### src/rtl/note_color_fader_pkg.sv
// piano_color_pkg: shared definitions for the key-light colour blocks.
//   fader_state_t : fader FSM state encoding
//   PALETTE       : 16-entry note code -> {R,G,B} mask table
//   code_mapped() : true when a note code has a non-black palette entry
package piano_color_pkg;

    localparam int NOTE_W = 4;

    typedef logic [2:0] color_mask_t;   // {R, G, B}

    typedef enum logic [1:0] {
        IDLE = 2'd0,
        ON   = 2'd1,
        HOLD = 2'd2,
        FADE = 2'd3
    } fader_state_t;

    localparam color_mask_t PALETTE [16] = '{
        3'b000,     // 0  unmapped
        3'b100,     // 1  red
        3'b010,     // 2  green
        3'b001,     // 3  blue
        3'b101,     // 4  magenta
        3'b110,     // 5  yellow
        3'b011,     // 6  cyan
        3'b111,     // 7  white
        3'b100,     // 8  red
        3'b010,     // 9  green
        3'b000, 3'b000, 3'b000, 3'b000, 3'b000, 3'b000
    };

    function automatic logic code_mapped(input logic [NOTE_W-1:0] code);
        return PALETTE[code] != 3'b000;
    endfunction

endpackage

### src/rtl/note_color_fader_if.sv
// Keyboard-to-light bus.
//   key_on, key_code : pressed-key level and note code (from the note encoder)
//   R, G, B          : per-channel intensity, COLOR_W bits each
//   busy             : light is not idle
// master = keyboard side, slave = light driver.
interface note_color_fader_if #(
    parameter int COLOR_W = 4
);
    logic               key_on;
    logic [3:0]         key_code;
    logic [COLOR_W-1:0] R;
    logic [COLOR_W-1:0] G;
    logic [COLOR_W-1:0] B;
    logic               busy;

    modport master (output key_on, key_code, input R, G, B, busy);
    modport slave  (input key_on, key_code, output R, G, B, busy);
endinterface

### src/rtl/note_color_fader_palette.sv
// note_palette: combinational note code -> colour mask lookup.
//   key_code : 4-bit note code
//   mask     : {R,G,B} channel enables
//   mapped   : code has a colour (unmapped codes read as "no key")
import piano_color_pkg::*;

module note_palette (
    input  logic [3:0] key_code,
    output logic [2:0] mask,
    output logic       mapped
);
    assign mask   = PALETTE[key_code];
    assign mapped = code_mapped(key_code);
endmodule

### src/rtl/note_color_fader.sv
// note_color_fader: holds a note's colour at full intensity while the key is
// down, keeps it for HOLD_CYCLES after release, then fades it linearly to
// black, one step every FADE_DIV cycles.
//   clk, rst_n : system clock, async active-low reset
//   bus        : slave side of note_color_fader_if (key in, RGB/busy out)
//
// state | meaning
// IDLE  | dark, waiting for a mapped key press
// ON    | key held, full intensity, colour follows key_code
// HOLD  | key released, full intensity frozen for HOLD_CYCLES
// FADE  | intensity steps down by one every FADE_DIV cycles
import piano_color_pkg::*;

module note_color_fader #(
    parameter int COLOR_W     = 4,
    parameter int HOLD_CYCLES = 0,
    parameter int FADE_DIV    = 1
) (
    input  logic                 clk,
    input  logic                 rst_n,
    note_color_fader_if.slave    bus
);
    localparam int HOLD_W = (HOLD_CYCLES > 1) ? $clog2(HOLD_CYCLES) : 1;
    localparam int FADE_W = (FADE_DIV > 1) ? $clog2(FADE_DIV) : 1;
    // Down-counters are loaded with N-1 so terminal count 0 marks the N-th cycle.
    localparam logic [HOLD_W-1:0]  HOLD_LOAD = HOLD_W'((HOLD_CYCLES > 0) ? HOLD_CYCLES - 1 : 0);
    localparam logic [FADE_W-1:0]  FADE_LOAD = FADE_W'((FADE_DIV > 0) ? FADE_DIV - 1 : 0);
    localparam logic [COLOR_W-1:0] FULL      = '1;
    localparam logic [COLOR_W-1:0] ONE       = COLOR_W'(1);

    fader_state_t       state;
    logic [2:0]         mask;
    logic [COLOR_W-1:0] intensity;
    logic [HOLD_W-1:0]  hold_cnt;
    logic [FADE_W-1:0]  fade_cnt;

    logic [2:0] pal_mask;
    logic       pal_mapped;
    logic       press;

    note_palette u_palette (
        .key_code (bus.key_code),
        .mask     (pal_mask),
        .mapped   (pal_mapped)
    );

    assign press = bus.key_on && pal_mapped;

    always_ff @(posedge clk or negedge rst_n) begin
        if (!rst_n) begin
            state     <= IDLE;
            mask      <= '0;
            intensity <= '0;
            hold_cnt  <= '0;
            fade_cnt  <= '0;
        end else if (press) begin
            // A press overrides any hold expiry or fade step on this edge.
            state     <= ON;
            mask      <= pal_mask;
            intensity <= FULL;
        end else begin
            case (state)
                IDLE: ;
                ON: begin
                    if (HOLD_CYCLES > 0) begin
                        state    <= HOLD;
                        hold_cnt <= HOLD_LOAD;
                    end else begin
                        state    <= FADE;
                        fade_cnt <= FADE_LOAD;
                    end
                end
                HOLD: begin
                    if (hold_cnt == '0) begin
                        state    <= FADE;
                        fade_cnt <= FADE_LOAD;
                    end else begin
                        hold_cnt <= hold_cnt - HOLD_W'(1);
                    end
                end
                FADE: begin
                    if (fade_cnt == '0) begin
                        fade_cnt <= FADE_LOAD;
                        // Last step lands on zero together with the return to IDLE.
                        if (intensity <= ONE) begin
                            state     <= IDLE;
                            mask      <= '0;
                            intensity <= '0;
                        end else begin
                            intensity <= intensity - ONE;
                        end
                    end else begin
                        fade_cnt <= fade_cnt - FADE_W'(1);
                    end
                end
                default: state <= IDLE;
            endcase
        end
    end

    assign bus.R    = mask[2] ? intensity : '0;
    assign bus.G    = mask[1] ? intensity : '0;
    assign bus.B    = mask[0] ? intensity : '0;
    assign bus.busy = (state != IDLE);

endmodule

### src/flat_wrapper.sv
// flat-port wrapper written by rule: the top's interface ports become plain ports
module note_color_fader_flat 
#(
    parameter int COLOR_W     = 4,
    parameter int HOLD_CYCLES = 0,
    parameter int FADE_DIV    = 1
)
  (clk, rst_n, bus_key_on, bus_key_code, bus_R, bus_G, bus_B, bus_busy);
  note_color_fader_if #(.COLOR_W(COLOR_W)) bus_i ();
  input  logic clk;
  input  logic rst_n;
  input wire logic [$bits(bus_i.key_on)-1:0] bus_key_on;
  input wire logic [$bits(bus_i.key_code)-1:0] bus_key_code;
  output wire logic [$bits(bus_i.R)-1:0] bus_R;
  output wire logic [$bits(bus_i.G)-1:0] bus_G;
  output wire logic [$bits(bus_i.B)-1:0] bus_B;
  output wire logic [$bits(bus_i.busy)-1:0] bus_busy;
  assign bus_i.key_on = bus_key_on;
  assign bus_i.key_code = bus_key_code;
  assign bus_R = bus_i.R;
  assign bus_G = bus_i.G;
  assign bus_B = bus_i.B;
  assign bus_busy = bus_i.busy;
  note_color_fader #(.COLOR_W(COLOR_W), .HOLD_CYCLES(HOLD_CYCLES), .FADE_DIV(FADE_DIV)) u_core (.clk(clk), .rst_n(rst_n), .bus(bus_i));
endmodule
### config.mk
export PLATFORM = ihp-sg13g2
export DESIGN_NAME = note_color_fader_flat
export DESIGN_NICKNAME = d
export VERILOG_FILES = /design/src/rtl/note_color_fader_pkg.sv /design/src/rtl/note_color_fader_if.sv /design/src/rtl/note_color_fader_palette.sv /design/src/rtl/note_color_fader.sv /design/src/flat_wrapper.sv
export SDC_FILE = /design/constraint.sdc
export NUM_CORES = 1
export LEC_CHECK = 0
export ABC_AREA = 1
export BUFFER_PORTS_ARGS = -buffer_cell sg13g2_buf_2
export CORE_AREA = 18 18 81 84
export DETAILED_ROUTE_END_ITERATION = 10
export DIE_AREA = 0 0 99 102
export SYNTH_ARGS = -nofsm -noshare
export SYNTH_HDL_FRONTEND = slang
export SYNTH_SLANG_ARGS = --single-unit
export TNS_END_PERCENT = 20
### constraint.sdc
create_clock -name clk -period 1.9 [get_ports clk]
set_input_delay 0.19 -clock clk [delete_from_list [all_inputs] [get_ports clk]]
set_output_delay 0.19 -clock clk [all_outputs]
set_load 0.02 [all_outputs]
### ihp-sg13g2_excerpts/config.mk
# From ihp-sg13g2/config.mk (excerpt)
# The design's config.mk overrides what is set with ?=.
export DONT_USE_CELLS += \
sg13g2_lgcp_1 \
sg13g2_sighold \
sg13g2_slgcp_1 \
sg13g2_dfrbp_2
export MIN_ROUTING_LAYER    ?= Metal2
export MAX_ROUTING_LAYER    ?= Metal5
### ihp-sg13g2_excerpts/tech.lef
# From ihp-sg13g2/lef/sg13g2_tech.lef (excerpt)
LAYER Metal2
  TYPE ROUTING ;
  DIRECTION VERTICAL ;
  PITCH 0.48 ;
  WIDTH 0.20 ;
END Metal2
LAYER Metal3
  TYPE ROUTING ;
  DIRECTION HORIZONTAL ;
  PITCH 0.42 ;
  WIDTH 0.20 ;
END Metal3
LAYER Metal4
  TYPE ROUTING ;
  DIRECTION VERTICAL ;
  PITCH 0.48 ;
  WIDTH 0.20 ;
END Metal4
LAYER Metal5
  TYPE ROUTING ;
  DIRECTION HORIZONTAL ;
  PITCH 0.42 ;
  WIDTH 0.20 ;
END Metal5
# From ihp-sg13g2/lef/sg13g2_stdcell.lef (excerpt)
SITE CoreSite
  CLASS CORE ;
  SIZE 0.48 BY 3.78 ;
END CoreSite
### ihp-sg13g2_excerpts/setRC.tcl
# From ihp-sg13g2/setRC.tcl (excerpt)
# Resistance in kohm and capacitance in pF, per um of wire. Final timing uses extracted values instead.
set_layer_rc -layer Metal2 -resistance 2.53519E-03 -capacitance 1.69121E-04
set_layer_rc -layer Metal3 -resistance 1.54329E-03 -capacitance 1.82832E-04
set_layer_rc -layer Metal4 -resistance 6.31424E-04 -capacitance 1.66454E-04
set_layer_rc -layer Metal5 -resistance 6.84051E-04 -capacitance 8.57431E-05
set_wire_rc -signal -resistance 2.07259E-03 -capacitance 1.73072E-04
set_wire_rc -clock -resistance 2.48603E-03 -capacitance 1.44812E-04
### ihp-sg13g2_excerpts/cells.lib
/* An excerpt, not the whole library; the values are those that the flow read. Cells: for some kinds
   of gate, the type with the most instances after synthesis (run 1). It also covers part of the
   worst setup path after layout (run 1). Some of that path's arcs have their delay table, with only
   the index points near the path's slews and loads. The other tables are samples, cut to their
   first index points. Everything else is left out. */
/* ihp-sg13g2/lib/sg13g2_stdcell_typ_1p20V_25C.lib */
library (sg13g2_stdcell_typ_1p20V_25C) {
  delay_model : table_lookup;
  capacitive_load_unit (1,pf);
  leakage_power_unit : "1pW";
  time_unit : "1ns";
  voltage_unit : "1V";
  input_threshold_pct_fall : 50;
  input_threshold_pct_rise : 50;
  nom_temperature : 25;
  nom_voltage : 1.2;
  output_threshold_pct_fall : 50;
  output_threshold_pct_rise : 50;
  slew_lower_threshold_pct_fall : 20;
  slew_lower_threshold_pct_rise : 20;
  slew_upper_threshold_pct_fall : 80;
  slew_upper_threshold_pct_rise : 80;
  operating_conditions (sg13g2_stdcell_typ_1p20V_25C) {
    process : 1;
    temperature : 25;
    voltage : 1.2;
  }
  power_lut_template (POWER_7x7ds1) {
    variable_1 : input_transition_time;
    variable_2 : total_output_net_capacitance;
  }
  lu_table_template (TIMING_DELAY_7x7ds1) {
    variable_1 : input_net_transition;
    variable_2 : total_output_net_capacitance;
  }
  power_lut_template (passive_POWER_7x1ds1) {
    variable_1 : input_transition_time;
  }
  cell (sg13g2_dfrbpq_1) {
    area : 48.9888;
    cell_leakage_power : 510.516;
    pin (Q) {
      direction : "output";
      function : "IQ";
      max_capacitance : 0.3;
      timing () {
        related_pin : "CLK";
        timing_sense : non_unate;
        timing_type : rising_edge;
        cell_fall (TIMING_DELAY_7x7ds1) {
          index_1 ("0.0186, 0.0966");
          index_2 ("0.001, 0.0234");
          values ( \
            "0.154285, 0.209118", \
            "0.191894, 0.246853" \
          );
        }
      }
    }
    pin (CLK) {
      direction : "input";
      capacitance : 0.00276968;
      rise_capacitance : 0.00296935;
      fall_capacitance : 0.00253673;
      internal_power () {
        rise_power (passive_POWER_7x1ds1) {
          index_1 ("0.0186, 0.0966, 0.174");
          values ( \
            "0.0110468, 0.0106605, 0.0106869" \
          );
        }
      }
    }
    pin (D) {
      direction : "input";
      capacitance : 0.00141962;
      rise_capacitance : 0.00140953;
      fall_capacitance : 0.00142972;
    }
    pin (RESET_B) {
      direction : "input";
      capacitance : 0.00508666;
      rise_capacitance : 0.00509659;
      fall_capacitance : 0.00507838;
    }
    ff (IQ,IQN) {
      clear : "RESET_B'";
      clocked_on : "CLK";
      next_state : "D";
    }
  }
  cell (sg13g2_inv_1) {
    area : 5.4432;
    cell_leakage_power : 63.0032;
    pin (Y) {
      direction : "output";
      function : "!(A)";
      max_capacitance : 0.3;
      timing () {
        related_pin : "A";
        timing_sense : negative_unate;
        timing_type : combinational;
        cell_rise (TIMING_DELAY_7x7ds1) {
          index_1 ("0.0186, 0.0966");
          index_2 ("0.001, 0.0234");
          values ( \
            "0.0205647, 0.0848969", \
            "0.0398334, 0.127379" \
          );
        }
      }
    }
    pin (A) {
      direction : "input";
      capacitance : 0.00286745;
      rise_capacitance : 0.0029192;
      fall_capacitance : 0.00281571;
    }
  }
  cell (sg13g2_nand2_1) {
    area : 7.2576;
    cell_leakage_power : 81.2456;
    pin (Y) {
      direction : "output";
      function : "!(A*B)";
      max_capacitance : 0.3;
      timing () {
        related_pin : "A";
        timing_sense : negative_unate;
        timing_type : combinational;
        cell_fall (TIMING_DELAY_7x7ds1) {
          index_1 ("0.0186, 0.0966, 0.174");
          index_2 ("0.001, 0.0234, 0.039");
          values ( \
            "0.0301493, 0.124142, 0.187883", \
            "0.0529312, 0.165599, 0.230177", \
            "0.0657727, 0.201198, 0.27019" \
          );
        }
      }
      internal_power () {
        related_pin : "B";
        rise_power (POWER_7x7ds1) {
          index_1 ("0.0186, 0.0966");
          index_2 ("0.001, 0.0234");
          values ( \
            "0.00191815, 0.00206323", \
            "0.00176814, 0.00192937" \
          );
        }
      }
    }
    pin (A) {
      direction : "input";
      capacitance : 0.00288593;
      rise_capacitance : 0.00292764;
      fall_capacitance : 0.00284422;
    }
    pin (B) {
      direction : "input";
      capacitance : 0.00297812;
      rise_capacitance : 0.00309603;
      fall_capacitance : 0.0028602;
    }
  }
  cell (sg13g2_nand2b_1) {
    area : 9.072;
    pin (Y) {
      direction : "output";
      function : "!(!A_N*B)";
      max_capacitance : 0.3;
      timing () {
        related_pin : "B";
        timing_sense : negative_unate;
        timing_type : combinational;
        cell_fall (TIMING_DELAY_7x7ds1) {
          index_1 ("0.0966, 0.174");
          index_2 ("0.001, 0.0234");
          values ( \
            "0.0611691, 0.167966", \
            "0.0754259, 0.198831" \
          );
        }
      }
    }
    pin (A_N) {
      direction : "input";
      capacitance : 0.00224218;
      rise_capacitance : 0.0022721;
      fall_capacitance : 0.00221226;
    }
    pin (B) {
      direction : "input";
      capacitance : 0.00302537;
      rise_capacitance : 0.00314371;
      fall_capacitance : 0.00290704;
    }
  }
  cell (sg13g2_nand4_1) {
    area : 10.8864;
    pin (Y) {
      direction : "output";
      function : "!(A*B*C*D)";
      max_capacitance : 0.3;
      timing () {
        related_pin : "D";
        timing_sense : negative_unate;
        timing_type : combinational;
        cell_rise (TIMING_DELAY_7x7ds1) {
          index_1 ("0.0966, 0.174, 0.3294");
          index_2 ("0.001, 0.0234, 0.039");
          values ( \
            "0.0675785, 0.143957, 0.188561", \
            "0.0875561, 0.180406, 0.228904", \
            "0.114669, 0.238489, 0.297781" \
          );
        }
      }
    }
    pin (A) {
      direction : "input";
      capacitance : 0.00287103;
      rise_capacitance : 0.00290247;
      fall_capacitance : 0.00283958;
    }
    pin (B) {
      direction : "input";
      capacitance : 0.00301034;
      rise_capacitance : 0.00310698;
      fall_capacitance : 0.00291369;
    }
    pin (C) {
      direction : "input";
      capacitance : 0.00302907;
      rise_capacitance : 0.00313842;
      fall_capacitance : 0.00291972;
    }
    pin (D) {
      direction : "input";
      capacitance : 0.00299934;
      rise_capacitance : 0.00312127;
      fall_capacitance : 0.00287742;
    }
  }
  cell (sg13g2_nor2_1) {
    area : 7.2576;
    cell_leakage_power : 82.9235;
    pin (Y) {
      direction : "output";
      function : "!(A+B)";
      max_capacitance : 0.3;
      timing () {
        related_pin : "B";
        timing_sense : negative_unate;
        timing_type : combinational;
        cell_rise (TIMING_DELAY_7x7ds1) {
          index_1 ("0.0186, 0.0966");
          index_2 ("0.001, 0.0234");
          values ( \
            "0.0354437, 0.167884", \
            "0.0583183, 0.203188" \
          );
        }
      }
    }
    pin (A) {
      direction : "input";
      capacitance : 0.00304068;
      rise_capacitance : 0.00301218;
      fall_capacitance : 0.00306918;
    }
    pin (B) {
      direction : "input";
      capacitance : 0.00291906;
      rise_capacitance : 0.00299277;
      fall_capacitance : 0.00284534;
    }
  }
}
### After elaboration in Yosys (flattened, before gate mapping)

Memory sizes are Yosys's and may differ from the RTL's.
Index checks and enable logic that the tools add are counted.

* $mul: 0
* reductions and logical operators: 12
* $lt $le $gt $ge: 2
* div/mod/pow operators: 0
* muxes and demuxes: 22
* bitwise logic cells: 2
* $add $sub $neg: 3
* shift operators: 0
* eq/ne operators: 8

Operators with widths (count)
* two-way mux 4 bit: 7
* two-way mux 3 bit: 6
* two-way mux 2 bit: 4
* != test 3 bit (second input constant): 2
* one-hot mux 2 bit (3 select lines): 1
* AND reduction 3 bit: 2
* nonzero test 2 bit: 3
* nonzero test 3 bit: 2
* greater-or-equal comparator 5 bit (second input constant): 1
* NOT 4 -> 5 bit: 1
* equality test 2 bit (second input constant): 2
* less-or-equal comparator 4 x 1 -> 1 bit (second input constant): 1
* != test 2 bit (second input constant): 2
* AND reduction 2 bit: 2
* AND reduction 4 bit: 1
* nonzero test 4 bit: 1
* subtractor 4 x 1 -> 4 bit (second input constant): 1
* two-way mux 1 bit: 3
* != test 3 x 1 -> 1 bit (second input constant): 1
* one-hot mux 1 bit (3 select lines): 1
* equality test 2 x 1 -> 1 bit (second input constant): 1
* subtractor 1 bit (second input constant): 2
* logical AND 1 bit: 1
* NOT 1 bit: 1

* bits in registers: 11
* bits of input ports: 7
* ROM bits: 48
* bits in latches: 0
* RAM bits: 0
* output and inout port bits: 13
* word-level logic and storage cells: 55
* memories kept: 1

Memories
* (no name shown): depth 16, width 3, read ports 1, clocked after Yosys merged registers in 0, wr ports 0, line note_color_fader_pkg.sv:33 `return PALETTE[code] != 3'b000;`

### Depth between registers and ports, before layout

Gate-level depths: netlist (run 1).

* depth after elaboration: 8
* gate-level depth with buffers: 8
* depth with buffers taken out: 8

### Modules after synthesis

From an unflattened synthesis (run 1), not the netlist that was laid out.

* cells, all modules: 89
* area, all modules: 1079.6 um^2

By module, submodules not included
* note_color_fader: area each 889.1 um^2, times used 1, seq. area each 440.9 um^2, cells each 67
* note_palette: area each 190.5 um^2, times used 1, seq. area each 0.0 um^2, cells each 22

### Worst setup path after synthesis (run 1)

No wires, ideal clock.

* kind: input -> register
* start: input bus_key_code[2]
* end: register u_core.state[1]
* setup time: 0.122 ns
* required time: 1.778 ns
* arrival: 0.657 ns
* path slack: 1.121 ns
* stages on the path: 5
* path buffers: 0
* cells stage by stage: nor2_1 > xnor2_1 > a21oi_2 > and2_2 > nor2b_1

* longest elaborated chain between the ends: 8
* elaborated cells on any way between the ends: 12
* those cells by class: eq/ne: 3; mux: 3; bitwise: 1; reduce/logical: 4; memory: 1

Ends and longest elaborated chain
* from (decl): line flat_wrapper.sv:13 `input wire logic [$bits(bus_i.key_code)-1:0] bus_key_code;`
* NOT 4 -> 5 bit (not written as such) (*): line note_color_fader_pkg.sv:33
* memory read (16 x 3 bit) (*)
* two-way mux 3 bit (not written as such) (*) (2 in a row): line note_color_fader_pkg.sv:33
* nonzero test 3 bit (*): line note_color_fader_pkg.sv:33
* logical AND 1 bit (*): line note_color_fader.sv:47 `assign press = bus.key_on && pal_mapped;`
* != test 3 bit (no line), or another cell as far along
* AND reduction 4 bit (no line)
* to (signal assigned): line note_color_fader.sv:51 `state <= IDLE;`
* to (signal assigned): line note_color_fader.sv:58 `state <= ON;`
* to (signal assigned): line note_color_fader.sv:66 `state <= HOLD;`
* to (decl): line note_color_fader.sv:31 `fader_state_t state;`

Every way passes the cells marked *; elsewhere a longest branch is shown, timed or not. The select of a mux whose other input is x is not followed.
A chain may end at the register's enable or synchronous reset.

### Worst setup path in the final report (run 1)

* start: register u_core.intensity[2]
* end: register u_core.mask[1]

* longest elaborated chain between the ends: 3

Ends and longest elaborated chain
* from (decl): line note_color_fader.sv:33 `logic [COLOR_W-1:0] intensity;`
* from (signal assigned): line note_color_fader.sv:90 `intensity <= intensity - ONE;`
* less-or-equal comparator 4 x 1 -> 1 bit: line note_color_fader.sv:85 `if (intensity <= ONE) begin`
* nonzero test 2 bit (no line)
* AND reduction 3 bit (no line)
* to (signal assigned): line note_color_fader.sv:59 `mask <= pal_mask;`
* to (decl): line note_color_fader.sv:32 `logic [2:0] mask;`

Every way passes these cells.

### Use of the excerpt's cells after synthesis (run 1)

Instances and area
* nand2_1: count 29, area of all instances 210.5 um^2
* inv_1: count 17, area of all instances 92.5 um^2
* dfrbpq_1: count 9, area of all instances 440.9 um^2
* nor2_1: count 6, area of all instances 43.5 um^2
* nand4_1: count 3, area of all instances 32.7 um^2
* nand2b_1: count 1, area of all instances 9.1 um^2
* other types (12): count 18, area of all instances 179.6 um^2
* all cells: count 83, area of all instances 1008.8 um^2

### Slew, load and delay along the final worst setup path (run 1)

With extracted wires. A load is pins plus wire; the timer also models wire resistance, so a delay can differ from the table's value at that load.

* kind: register -> register
* launch clock arrival: 0.1514 ns

Arc by arc
* dfrbpq_1: timing arc CLK -> Q, transitions rise -> fall, wire delay to the input 0.0000 ns, slew at the input 0.0503 ns, fanout 4, load capacitance 0.0159 pF, cell delay 0.2060 ns, arrival at the output 0.3574 ns
* inv_1: timing arc A -> Y, transitions fall -> rise, wire delay to the input 0.0001 ns, slew at the input 0.0568 ns, fanout 3, load capacitance 0.0120 pF, cell delay 0.0671 ns, arrival at the output 0.4246 ns
* nand2_1: timing arc A -> Y, transitions rise -> fall, wire delay to the input 0.0001 ns, slew at the input 0.0614 ns, fanout 2, load capacitance 0.0068 pF, cell delay 0.0696 ns, arrival at the output 0.4944 ns
* nor2_1: timing arc B -> Y, transitions fall -> rise, wire delay to the input 0.0000 ns, slew at the input 0.0556 ns, fanout 2, load capacitance 0.0103 pF, cell delay 0.1036 ns, arrival at the output 0.5980 ns
* nand2b_1: timing arc B -> Y, transitions rise -> fall, wire delay to the input 0.0001 ns, slew at the input 0.1040 ns, fanout 5, load capacitance 0.0198 pF, cell delay 0.1534 ns, arrival at the output 0.7515 ns
* nand4_1: timing arc D -> Y, transitions fall -> rise, wire delay to the input 0.0002 ns, slew at the input 0.1311 ns, fanout 1, load capacitance 0.0046 pF, cell delay 0.0898 ns, arrival at the output 0.8416 ns
* nand2_1: timing arc A -> Y, transitions rise -> fall, wire delay to the input 0.0000 ns, slew at the input 0.0632 ns, fanout 1, load capacitance 0.0032 pF, cell delay 0.0534 ns, arrival at the output 0.8950 ns

* arrival: 0.8950 ns
* required time: 1.9400 ns
* path slack: 1.0450 ns

==> run metrics, run 1 <==
mean routed wirelength per cell=approximately 18 um; WP data required=around 1.9 ns; status=complete, no violations; share of cells above drive strength 1=roughly a quarter; Core Area=between 4000 and 5000 um2; cell-internal power=roughly 0.37 mW; antenna violation net count after detailed routing=0; CP Capture Type=register; Slew Viols, Final=0; Clock transition at path regs=0.05 ns; area of the multi-input gates=464 um2; Crit path top cell by count=nand2_1; most frequent cells in the layout=nand2_1 (29), buf_2 (22), inv_1 (18); Setup WS pre-CTS=0.974 ns; Mean Syn Cell Area=around 12 um2; fin crit period=0.855 ns; switching part of the total=27.8%; length of routed wiring on Metal2=905 um; final-report hold violation count=0; max-fanout violation count=0; r2r setup slk=1.05 ns; RSZ-0062 raised after global routing=no; Worst R2R Start=u_core.intensity[2]$_DFFE_PN0P_; root buffer cell=buf_2; dpl hpwl=around 1600 um; Reg-to-Reg End=u_core.mask[1]$_DFFE_PN0P_; max-cap violations=0; Port Buf Inserts=19; total CTS buffers=3; LEAKAGE=between 150 and 200 nW; grt ovf=0; vias in the first global route=598; Max VDD drop=between 0.002 and 0.003 V; min-delay worst type=in -> async; well tap count=0; register area share after synthesis=43.7%; Seq cells post-synth=9; commonest non-fill, non-tap cell in the layout=nand2_1; chip height=102 um; Least-Margin Pin Slew=between 0.15 and 0.2 ns; endpoints failing setup=0; Initial Util=between 20% and 30%; CP Max Fanout=5; antenna violations before repair=0; TritonCTS Sinks=9; fmax=between 1000 and 1500 MHz; die area=10100 um2; Via density=just over 5; Filler cells=285; gpl congestion=0.503; clock share of power=a little over an eighth; Post-Synthesis Cell Area=1010 um2; max incr delay on CP=roughly 0.21 ns; WL Metal4=31 um; Reg area=between 400 and 500 um2; FF-to-FF path depth=6; I/O Pins=20; CP max stage cell=dfrbpq_1; gr usage total=2.99%; row cnt=17; slack of the critical path=~1.0 ns; sequential fraction of design power=about three fifths; Setup Crit Path Kind=reg -> reg; DIE WIDTH=99 um; Yosys Warn Count=1; Max-slew headroom=92.8%; cell chain of the critical path=inv_1, nand2_1, nor2_1, nand2b_1, nand4_1, nand2_1; clk_skew=0.00205 ns; Remaining DRCs=0; Via Count=~550; Initial DRT Pass Iterations=4; nets=around 120; Syn Nets=90; Area Growth Syn to Fin=21.0%; TritonCTS clock tree=built; first-pass GRT wire length=3380 um; latest clock arrival within the worst-skew pair=0.15 ns; Post-Route WL=approximately 1900 um; combinational fraction of design power=a little over a quarter; initial drt markers=60; crit share post-route=45.0%; startpoint types=register; Cell Pwr Density=between 400 and 500 nW/um2; Max H-tree Level=1; sw power=0.143 mW; post-layout util=30.5%; post-CTS setup buffer count=0; Hold-fix buffers, CTS=0; Longest Clk Path Bufs=2; setup TNS=0 ns; WL Metal3=976 um; Synth Instances=between 80 and 90; critical path launch point=u_core.intensity[2]$_DFFE_PN0P_; Distinct cells, synth=18; pin count of the biggest net entering global routing=8; post-cts sizing count=0; critical path data arrival time=0.89 ns; # diodes=0
[registers in the layout (all words and copies together) (netlist names)]
name              cells
u_core.state          2
u_core.intensity      4
u_core.mask           3
[area by class of cell]
cell class                      instances  share of cell area (%)
Timing Repair Buffer                   20                    14.7
Clock inverter                          1                   0.446
Multi-Input combinational cell         56                    38.0
Sequential cell                         9                    36.1
Inverter                               18                    8.47
Clock buffer                            3                    2.23
[per-stage QoR]
stage          hold WS, ns  total power, mW  instance area [um2]  instances
6_report             0.247            0.513                 1220        107
5_1_grt              0.241            0.546                 1220        107
3_5_place_dp         0.344            0.448                 1190        103
4_1_cts              0.245            0.518                 1220        107
3_3_place_gp         0.345            0.444                 1190        103
2_1_floorplan        0.287            0.387                 1010         83
[cell families (layout without fill, tap and decap cells)]
family          Yosys count  count (layout)  synth area share, %
buf+inv                  18              42                 10.3
compound gates            8               8                 7.73
simple gates             47              47                 36.9
flops                     9               9                 43.7
xor+xnor                  1               1                 1.44
[metal layers]
metal,vias to the layer above,part of all wire [%],global-route usage [%]
Metal1,307,-,-
Metal2,234,47,7.24
Metal3,8,51,4.94
Metal4,0,1.6,0
Metal5,-,0,0
[power groups by stage]
| stage | registers [mW] | logic, mW | clock network [mW] |
|---|---|---|---|
| 6_report | 0.306 | 0.138 | 0.0694 |
| 5_1_grt | 0.311 | 0.157 | 0.0784 |
| 4_1_cts | 0.306 | 0.140 | 0.0718 |
| 3_5_place_dp | 0.309 | 0.139 | 0 |
| 3_3_place_gp | 0.308 | 0.137 | 0 |
| 2_1_floorplan | 0.301 | 0.0858 | 0 |
[critical path: cells and delay by family (launching register included)]
family / cells / cell delay [ns]
flip-flops: 1 / 0.21
buffers and inverters: 1 / 0.07
AND/OR/NAND/NOR: 5 / 0.46
[worst max path at each step]
stage | end | slack, ns | cells after the start
floorplan | u_core.state[1]$_DFFE_PN0P_ | 1.12 | 5
global placement | u_core.state[1]$_DFFE_PN0P_ | 1.0 | 6
detailed placement | u_core.state[1]$_DFFE_PN0P_ | 0.97 | 7
CTS | u_core.mask[1]$_DFFE_PN0P_ | 1.05 | 6
global route | u_core.mask[1]$_DFFE_PN0P_ | 0.92 | 6
finish | u_core.mask[1]$_DFFE_PN0P_ | 1.05 | 6
[cells in the mapped netlist (all sizes together)]
cell type  instances  area, um2
nand4              3       32.7
nor2               6       43.5
xnor2              1       14.5
nor3               2       18.1
nand2b             1       9.07
inv               18        103
a21oi              3       32.7
and2               2       20.0
nand3              1       9.07
or2                1       9.07
dfrbpq             9        441
nor2b              1       9.07
nand2             30        221
o21ai              5       45.4
Power figures use the tool's default switching activity.
==> inputs of run 2 (changes only) <==
- clock period: 1.9 -> 0.8 ns (I/O delays scaled with it)
==> run 2 against run 1 <==
Hold slack worse by 0.11 ns. Clock skew hardly changed. Sequential power is 130% higher. First-iteration DRC count is 10% higher. Largest cell class unchanged. Highest routed layer unchanged.
==> run metrics, run 2 (same netlist as run 1, synthesis figures left out) <==
max incr delay on CP=between 0.2 and 0.25 ns; CP Max Fanout=4; gpl congestion=roughly 0.51; max reg flops=4; Area Growth Syn to Fin=32.7%; total CTS buffers=3; grt ovf=0; sw power=between 0.3 and 0.4 mW; WL Metal4=roughly 31 um; Remaining DRCs=0; Filler cells=278; Final Cell Area=1340 um2; Via density=4.95; most frequent cells in the layout=nand2_1 (27), buf_2 (24), inv_1 (18); fmax=about 1400 MHz; Least-Margin Pin Slew=around 0.13 ns; Initial DRT Pass Iterations=4; Max H-tree Level=1; I/O Pins=20; first-pass GRT wire length=around 3700 um; Reg-to-Reg End=u_core.intensity[2]$_DFFE_PN0P_; Port Buf Inserts=19; nets=~130; critical path data arrival time=approximately 0.65 ns; r2r setup slk=0.07 ns; combinational fraction of design power=between 30% and 40%; row cnt=17; placed insts=roughly 110; Initial Util=25.2%; sequential fraction of design power=a little under three fifths; antenna violation net count after detailed routing=0; Top reg by flops=u_core.intensity; Via Count=579; Clock transition at path regs=0.05 ns; max-fanout violation count=0; die area=10100 um2; Finished Layout Cells=roughly 120; setup TNS=0 ns; initial drt markers=66; root buffer cell=buf_2; share of cells above drive strength 1=29.9%; fin crit period=between 0.7 and 0.8 ns; min-delay worst type=in -> async; max-cap violations=0; Setup Crit Path Kind=reg -> out; WL Metal3=just over 1000 um; FF-to-FF path depth=5; dpl hpwl=approximately 1800 um; chip height=a little over 100 um; switching part of the total=28.2%; latest clock arrival within the worst-skew pair=0.15 ns; clk_skew=0.00204 ns; antenna violations before repair=0; CP max stage cell=dfrbpq_2; endpoints failing setup=0; # diodes=0; DIE WIDTH=a little under 100 um; Max VDD drop=between 0.003 and 0.004 V; status=complete, no violations; Cell Pwr Density=964 nW/um2; pin count of the biggest net entering global routing=7; clock share of power=13.1%; TritonCTS clock tree=built; startpoint types=register; Crit path top cell by count=buf_2; Slew Viols, Final=0; vias in the first global route=630; mean routed wirelength per cell=between 15 and 20 um; WP data required=between 0.7 and 0.8 ns; critical path launch point=u_core.intensity[1]$_DFFE_PN0P_; cell-internal power=approximately 0.93 mW; biggest registers after layout=u_core.intensity x4, u_core.mask x3, u_core.state x2; post-CTS setup buffer count=0; CP Capture Type=output pin; Max-slew headroom=~95%; final-report hold violation count=0; RSZ-0062 raised after global routing=no; length of routed wiring on Metal2=1040 um; gr usage total=between 3 and 4%; Min Hold Slack=roughly 0.14 ns; cell chain of the critical path=buf_2, nand2_1, inv_1, buf_2; crit share post-route=slightly above 90%; well tap count=0; Placed Area=1260 um2; LEAKAGE=172 nW; Hold-fix buffers, CTS=0; Longest Clk Path Bufs=2; commonest non-fill, non-tap cell in the layout=nand2_1; Core Area=4010 um2; Post-Route WL=roughly 2100 um; TritonCTS Sinks=9; Worst R2R Start=u_core.state[0]$_DFFE_PN0P_
## run 2: changes by cell type in the layout (fill, tap and decap cells not counted), moves of 2 or more
cell / delta
buf_1: +7
nand2_1: -2
nand2_2: +2
buf_2: +2
## run 2: stage by stage
stage          setup slack (ns)  power, mW  util, %
6_report                 0.0654       1.29     33.4
2_1_floorplan            0.0563      0.919        -
4_1_cts                0.000439       1.26     32.4
3_5_place_dp           -0.00316       1.09     31.4
3_3_place_gp             0.0215       1.08     31.4
5_1_grt                 0.00961       1.37     33.4
## run 2: repair_timing
action                     4_1_cts  5_1_grt
gates resized for setup          1        9
setup endpoints to repair        1       13
pin swaps                        1        0
## run 2: how the worst max path moves through the flow
stage                                            endpoint  slack (ns)
after global placement         u_core.mask[2]$_DFFE_PN0P_        0.02
after floorplan           u_core.intensity[2]$_DFFE_PN0P_        0.06
after global routing                             bus_R[0]        0.01
after CTS                      u_core.mask[2]$_DFFE_PN0P_      0.0004
final                                            bus_B[1]        0.07
after detailed placement       u_core.mask[0]$_DFFE_PN0P_      -0.003
## run 2: per-layer routing
metal	global-route usage, %	vias to the layer above	part of all wire, %
Metal3	5.28	8	49
Metal5	0	-	0
Metal1	-	330	-
Metal2	7.85	241	50
Metal4	0	0	1.5
## run 2: power groups by stage
stage	clock [mW]	sequential (mW)	combinational [mW]
6_report	0.169	0.718	0.404
5_1_grt	0.191	0.725	0.454
4_1_cts	0.173	0.711	0.380
3_5_place_dp	0	0.716	0.376
3_3_place_gp	0	0.715	0.366
2_1_floorplan	0	0.715	0.204
## run 2: critical path, delay by kind of cell (launching register included)
| kind | cells | cell delay [ns] |
|---|---|---|
| buf+inv | 3 | 0.23 |
| flops | 1 | 0.22 |
| simple gates | 1 | 0.06 |
## run 2: cell type report
type / instances / area [um2] / area share (%)
multi-input cells: 56 / 488 / 36.4
flip-flops and latches: 9 / 443 / 33.1
repair buffers: 30 / 272 / 20.3
inverters: 18 / 103 / 7.72
clock buffers: 3 / 27.2 / 2.03
clock inverters: 1 / 5.44 / 0.407
